### src/rtl/backprop_train_ctrl.sv
// Training sequencer for the 2-3-2 backprop net: walks a sample memory for N epochs, pulsing update per sample.
// Latency: inputs/targets valid the edge after start; update rises SETTLE_CYCLES+1 edges later; period SETTLE_CYCLES+2.
// Backpressure: none; start/ld_en are ignored while busy, abort forces IDLE on the next edge.
module backprop_train_ctrl #(
    parameter int DATA_W        = 32,
    parameter int NUM_SAMPLES   = 4,
    parameter int ADDR_W        = 2,
    parameter int SETTLE_CYCLES = 10
) (
    input  logic              clk,
    input  logic              reset,
    input  logic              ld_en,
    input  logic [ADDR_W-1:0] ld_addr,
    input  logic [DATA_W-1:0] ld_in1,
    input  logic [DATA_W-1:0] ld_in2,
    input  logic [DATA_W-1:0] ld_t1,
    input  logic [DATA_W-1:0] ld_t2,
    input  logic              start,
    input  logic              abort,
    input  logic [15:0]       epochs,
    input  logic [ADDR_W:0]   n_samples,
    input  logic [DATA_W-1:0] step_in,
    output logic [DATA_W-1:0] input_1,
    output logic [DATA_W-1:0] input_2,
    output logic [DATA_W-1:0] target_1,
    output logic [DATA_W-1:0] target_2,
    output logic [DATA_W-1:0] step,
    output logic              update,
    output logic              busy,
    output logic              done,
    output logic [ADDR_W-1:0] sample_idx,
    output logic [15:0]       epoch_cnt
);

    typedef struct packed {
        logic [DATA_W-1:0] in1;
        logic [DATA_W-1:0] in2;
        logic [DATA_W-1:0] t1;
        logic [DATA_W-1:0] t2;
    } sample_t;

    typedef enum logic [1:0] {
        ST_IDLE   = 2'd0,
        ST_LOAD   = 2'd1,
        ST_SETTLE = 2'd2,
        ST_UPDATE = 2'd3
    } state_t;

    localparam int CNT_W = (SETTLE_CYCLES > 1) ? $clog2(SETTLE_CYCLES) : 1;
    localparam logic [CNT_W-1:0]  SETTLE_LAST = CNT_W'(SETTLE_CYCLES - 1);
    localparam logic [CNT_W-1:0]  ONE_C       = CNT_W'(1);
    localparam logic [ADDR_W:0]   NSAMP_MAX   = (ADDR_W + 1)'(NUM_SAMPLES);
    localparam logic [ADDR_W:0]   ONE_N       = (ADDR_W + 1)'(1);
    localparam logic [ADDR_W-1:0] ONE_A       = ADDR_W'(1);

    sample_t           r_mem [NUM_SAMPLES];
    state_t            r_state;
    state_t            w_next_state;
    logic [CNT_W-1:0]  r_settle_cnt;
    logic [15:0]       r_epochs;
    logic [ADDR_W:0]   r_n_samples;
    logic [DATA_W-1:0] r_in1, r_in2, r_t1, r_t2, r_step;
    logic              r_update, r_busy, r_done;
    logic [ADDR_W-1:0] r_sample_idx;
    logic [15:0]       r_epoch_cnt;

    logic              w_wr_en;
    logic              w_params_ok;
    logic              w_last_sample;
    logic              w_last_epoch;
    logic              w_start_ok, w_reject, w_next_sample, w_next_epoch, w_finish;
    logic              w_load;
    logic [ADDR_W-1:0] w_rd_addr;
    sample_t           w_wr_data;
    sample_t           w_rd_data;

    // Memory writes only land while idle; out-of-range addresses are dropped.
    assign w_wr_en   = ld_en && !r_busy && ({1'b0, ld_addr} < NSAMP_MAX);
    assign w_wr_data = '{in1: ld_in1, in2: ld_in2, t1: ld_t1, t2: ld_t2};

    assign w_params_ok   = (epochs != 16'd0) && (n_samples != '0) && (n_samples <= NSAMP_MAX);
    assign w_last_sample = (({1'b0, r_sample_idx} + ONE_N) == r_n_samples);
    assign w_last_epoch  = ((r_epoch_cnt + 16'd1) == r_epochs);
    assign w_load        = w_start_ok | w_next_sample | w_next_epoch;

    // Write-first read: a same-cycle write to the entry being fetched is forwarded.
    assign w_rd_data = (w_wr_en && (ld_addr == w_rd_addr)) ? w_wr_data : r_mem[w_rd_addr];

    // Next-state and per-edge control decode; abort overrides everything but reset.
    always_comb begin
        w_next_state  = r_state;
        w_rd_addr     = '0;
        w_start_ok    = 1'b0;
        w_reject      = 1'b0;
        w_next_sample = 1'b0;
        w_next_epoch  = 1'b0;
        w_finish      = 1'b0;
        case (r_state)
            ST_IDLE: begin
                if (start && !abort) begin
                    if (w_params_ok) begin
                        w_next_state = ST_LOAD;
                        w_start_ok   = 1'b1;
                    end else begin
                        w_reject = 1'b1;
                    end
                end
            end
            ST_LOAD: begin
                w_next_state = abort ? ST_IDLE : ST_SETTLE;
            end
            ST_SETTLE: begin
                if (abort) begin
                    w_next_state = ST_IDLE;
                end else if (r_settle_cnt == SETTLE_LAST) begin
                    w_next_state = ST_UPDATE;
                end
            end
            ST_UPDATE: begin
                if (abort) begin
                    w_next_state = ST_IDLE;
                end else if (!w_last_sample) begin
                    w_next_state  = ST_LOAD;
                    w_next_sample = 1'b1;
                    w_rd_addr     = r_sample_idx + ONE_A;
                end else if (!w_last_epoch) begin
                    w_next_state = ST_LOAD;
                    w_next_epoch = 1'b1;
                end else begin
                    w_next_state = ST_IDLE;
                    w_finish     = 1'b1;
                end
            end
            default: w_next_state = ST_IDLE;
        endcase
    end

    // State register.
    always_ff @(posedge clk or posedge reset) begin
        if (reset) begin
            r_state <= ST_IDLE;
        end else begin
            r_state <= w_next_state;
        end
    end

    // Counts cycles spent in SETTLE; restarts from 0 on every entry.
    always_ff @(posedge clk or posedge reset) begin
        if (reset) begin
            r_settle_cnt <= '0;
        end else if (r_state == ST_SETTLE) begin
            r_settle_cnt <= r_settle_cnt + ONE_C;
        end else begin
            r_settle_cnt <= '0;
        end
    end

    // Sample memory: cleared on reset, written from the load port while idle.
    always_ff @(posedge clk or posedge reset) begin
        if (reset) begin
            for (int i = 0; i < NUM_SAMPLES; i++) begin
                r_mem[i] <= '0;
            end
        end else if (w_wr_en) begin
            r_mem[ld_addr] <= w_wr_data;
        end
    end

    // Registered outputs and run parameters; data only changes on LOAD entry.
    always_ff @(posedge clk or posedge reset) begin
        if (reset) begin
            r_in1        <= '0;
            r_in2        <= '0;
            r_t1         <= '0;
            r_t2         <= '0;
            r_step       <= '0;
            r_epochs     <= '0;
            r_n_samples  <= '0;
            r_update     <= 1'b0;
            r_busy       <= 1'b0;
            r_done       <= 1'b0;
            r_sample_idx <= '0;
            r_epoch_cnt  <= '0;
        end else begin
            r_update <= (w_next_state == ST_UPDATE);
            r_busy   <= (w_next_state != ST_IDLE);
            r_done   <= w_finish | w_reject;
            if (w_load) begin
                r_in1 <= w_rd_data.in1;
                r_in2 <= w_rd_data.in2;
                r_t1  <= w_rd_data.t1;
                r_t2  <= w_rd_data.t2;
            end
            if (w_start_ok) begin
                r_epochs     <= epochs;
                r_n_samples  <= n_samples;
                r_step       <= step_in;
                r_sample_idx <= '0;
                r_epoch_cnt  <= '0;
            end
            if (w_next_sample) begin
                r_sample_idx <= r_sample_idx + ONE_A;
            end
            if (w_next_epoch) begin
                r_sample_idx <= '0;
                r_epoch_cnt  <= r_epoch_cnt + 16'd1;
            end
            if (w_finish) begin
                r_epoch_cnt <= r_epoch_cnt + 16'd1;
            end
        end
    end

    assign input_1    = r_in1;
    assign input_2    = r_in2;
    assign target_1   = r_t1;
    assign target_2   = r_t2;
    assign step       = r_step;
    assign update     = r_update;
    assign busy       = r_busy;
    assign done       = r_done;
    assign sample_idx = r_sample_idx;
    assign epoch_cnt  = r_epoch_cnt;

endmodule

### config.mk
export PLATFORM = ihp-sg13g2
export DESIGN_NAME = backprop_train_ctrl
export DESIGN_NICKNAME = d
export VERILOG_FILES = /design/src/rtl/backprop_train_ctrl.sv
export SDC_FILE = /design/constraint.sdc
export NUM_CORES = 2
export LEC_CHECK = 0
export BUFFER_PORTS_ARGS = -buffer_cell sg13g2_buf_4
export CORE_UTILIZATION = 27
export DETAILED_ROUTE_END_ITERATION = 8
export GPL_TIMING_DRIVEN = 1
export SYNTH_ARGS = -nofsm -noshare
export SYNTH_HDL_FRONTEND = slang
export SYNTH_SLANG_ARGS = --single-unit
### constraint.sdc
create_clock -name clk -period 19.7 [get_ports clk]
set_input_delay 2.955 -clock clk [delete_from_list [all_inputs] [get_ports clk]]
set_output_delay 2.955 -clock clk [all_outputs]
set_load 0.02 [all_outputs]
==> flow_summary_export.csv <==
group,metric,value,unit
sta,fmax,170,MHz
placement,place_ws,13.47,ns
pwr,power_frac_comb,16.1,%
placement,dpl_cell_area,66000,µm²
sta,maxSlewHeadroom,78.7,%
cts,root_buffer,"buf_16",
floorplanning,tap_cells,0,
yosys,yosys.area_share.simple,7.76,%
cts,htreeDepth,4,
worst_setup_path,cp_max_fo,8,
cts,clk_pin_slew,0.02,ns
pwr,power_leakage,10100,nW
routing,drt_iter0_markers,1087,
sta,slew_viol_final,0,
cts,ctsHoldBuffers,0,
yosys,avgSynthCellArea,21.8,µm²
run,drv_cap,0,
sta,final-setup-viol-count,0,
pwr,internal_power,3.79,mW
routing,routed_wl,128000,µm
cts,cts_tree,"done",
yosys,yosysMostFrequentCell,"dfrbpq_1",
pwr,clockPowerShare,27.2,%
sta,fin_setup_tns,0,ns
routing,avgViaCountPerCell,6.82,
yosys,synth_area_leaders,"dfrbpq_1 58%, mux2_1 21%, o21ai_1 4.5%, nand2b_1 3.9%, buf_1 3.6%",
sta,tightest_slew,0.533,ns
routing,vias,22600,
yosys,yosysWarnings,1,
yosys,synth_ff_type,"dfrbpq_1",
worst_hold_path,hold_path.class,"flip-flop to flip-flop",
cts,cts_buffers,107,
routing,wl_per_cell,38.7,µm
worst_setup_path,worst_ep_required_time,19.94,ns
layout,utilization,31.7,%
routing,post-route-drc-count,0,
layout,final_nets,3490,
status,violations,"fanout limit",
yosys,synth.distinct_cells,33,
cts,cts_setup_buffers,0,
floorplanning,io_pins,367,
worst_setup_path,path_class,"input port to flip-flop",
yosys,synth_xor_area_share,0.477,%
cts,cts_buffer_depth,3,
yosys,synth-seq-cells,718,
layout,drive_gt1_share,14.7,%
floorplanning,core_region_area,224000,µm²
worst_setup_path,endpoint_kind,"flip-flop",
floorplanning,row_count,125,
cts,cts.sinks,718,
pwr,peakVddDrop,0.00149,V
floorplanning,fp.dieW,510,µm
global_routing,grt_pass1_vias,24300,
yosys,synth_comb_area_leader,"multiplexers",
yosys,synth_nets,2977,
worst_setup_path,cp.arrival,6.11,ns
cts,cts_resized,0,
floorplanning,die_h,510,µm
floorplanning,fp.dieArea,260000,µm²
global_routing,antenna_found_initial,0,
sta,drv_fanout,1,
global_routing,grt_max_degree,17,
routing,dr.pass1.iters,5,
status,outcome,"finished, violations left",
layout,fin_area,71100,µm²
floorplanning,initial_utilization,27.1,%
yosys,syn_inst,2791,
layout,syn2layout_area_growth,16.9,%
yosys,yosysTopAreaCell,"dfrbpq_1",
placement,hpwl,98400,µm
routing,ant_nets,0,
sta,hold_viol_final,0,
sta,worst_slack,13.83,ns
yosys,synth.yosys.seq_area_share,57.8,%
sta,fin_crit_sh,29.8,%
global_routing,grt_overflow,0,
pwr,p_seq_share,56.7,%
layout,n_antenna_cell,0,
yosys,synth.top_cell.area_share,57.8,%
pwr,swShare,19.2,%
pwr,switchingPower,0.903,mW
yosys,synth.cell_area,60800,µm²
placement,gp_congestion,0.508,
sta,rsz0062_at_grt,"no",
sta,finClkSkew,0.0212,ns
cts,worstSkewPairLatency,0.36,ns
pwr,total_power,4.70,mW
global_routing,grt_util_all_layers,6.25,%
yosys,synth_mux_area_share,20.6,%
global_routing,grt_pass1_wl,190000,µm
pwr,powerDensity,66.1,nW/µm²
worst_setup_path,crit_path_start_kind,"input port",
yosys,synth_compound_area_share,8.07,%
placement,portBuffers,366,
sta,min_period,5.87,ns
yosys,ys_top_cells_by_count,"718 x dfrbpq_1, 692 x mux2_1, 302 x buf_1, 299 x o21ai_1, 260 x nand2b_1",
## routing by layer
| metal | vias to the layer above | part of all wire (%) | GRT usage (%) | routed length (µm) |
|---|---|---|---|---|
| Metal3 | 330 | 44 | 9.97 | 56000 |
| Metal5 | - | 0 | 0 | 0 |
| Metal2 | 10800 | 55 | 15.4 | 70000 |
| Metal4 | 0 | 1.6 | 0.0493 | 2080 |
| Metal1 | 11500 | - | - | - |
## worst paths after layout
| path | startpoint | endpoint | slack (ns) | cells after the start |
|---|---|---|---|---|
| setup reg to reg | epoch_cnt[4] | target_1[24] | 15.80 | 13 |
| hold / removal | r_mem[383] | r_mem[383] | 0.28 | 2 |
| hold reg to reg | r_mem[383] | r_mem[383] | 0.28 | 2 |
| max in group asynchronous | reset | target_2[5] | 14.36 | 12 |
| setup / recovery | abort | target_1[26] | 13.83 | 15 |
| min in group asynchronous | reset | target_1[5] | 3.00 | 2 |
## cells by family after synthesis
family	Yosys count
multiplexers	692
buffers and inverters	381
flip-flops	718
XOR/XNOR	20
AND/OR/NAND/NOR	519
AO/OA/AOI/OAI	461
## flip-flops by register name, summed over array words and instances (netlist names)
register,count
r_mem,512
input_1,32
input_2,32
step,32
target_1,32
target_2,32
epoch_cnt,16
r_epochs,16
r_settle_cnt,4
r_n_samples,3
r_state,2
sample_idx,2
busy,1
done,1
update,1
## cells in the final DEF (no fill, tap or decap), types with 2 or more instances in the layout
cell type | netlist | final
nand4_1 | 9 | 9
nand3_1 | 25 | 25
a21o_1 | 7 | 7
or4_1 | 3 | 3
nand3b_1 | 5 | 5
nor3_1 | 134 | 134
and2_1 | 8 | 8
a22oi_1 | 5 | 5
a221oi_1 | 125 | 125
mux2_1 | 692 | 692
xnor2_1 | 14 | 14
dfrbpq_1 | 718 | 718
or2_1 | 3 | 3
nor4_1 | 7 | 7
inv_1 | 18 | 18
nand2_1 | 25 | 25
a21oi_2 | 2 | 2
xor2_1 | 6 | 6
buf_16 | 1 | 113
buf_1 | 302 | 401
and3_1 | 3 | 3
nor2_1 | 24 | 24
nor2b_1 | 9 | 9
buf_4 | 14 | 366
o21ai_1 | 299 | 299
nand2b_1 | 260 | 260
a21oi_1 | 23 | 23
## critical path, stage by stage
cell	delay, ns
buf_4	0.06
nand3b_1	0.30
a21oi_1	0.35
xnor2_1	0.41
buf_1	0.29
buf_1	0.28
buf_1	0.21
buf_1	0.23
buf_1	0.21
buf_1	0.16
buf_1	0.16
buf_1	0.18
nor3_1	0.07
a221oi_1	0.10
mux2_1	0.13
## cell type report
| cell class | instances | area (µm²) |
|---|---|---|
| flip-flops and latches | 718 | 35200 |
| clock inverters | 1 | 7.26 |
| fillers | 14000 | 153000 |
| inverters | 18 | 98.0 |
| clock buffers | 113 | 5130 |
| multi-input cells | 1692 | 22500 |
| repair buffers | 767 | 8220 |
## per-stage QoR
step,cells,hold WS (ns)
after floorplan,2791,0.263
after global placement,3195,0.275
after detailed placement,3195,0.276
after CTS,3309,0.284
after global routing,3309,0.295
final,3309,0.282
## power groups by stage
| stage | Combinational, mW | Sequential [mW] | Clock (mW) |
|---|---|---|---|
| after detailed placement | 0.762 | 2.68 | 0 |
| after CTS | 0.766 | 2.67 | 1.28 |
| after global routing | 0.816 | 2.70 | 1.34 |
| final | 0.755 | 2.67 | 1.28 |
| after global placement | 0.755 | 2.68 | 0 |
| after floorplan | 0.392 | 2.81 | 0 |
(Power assumes the default switching activity.)
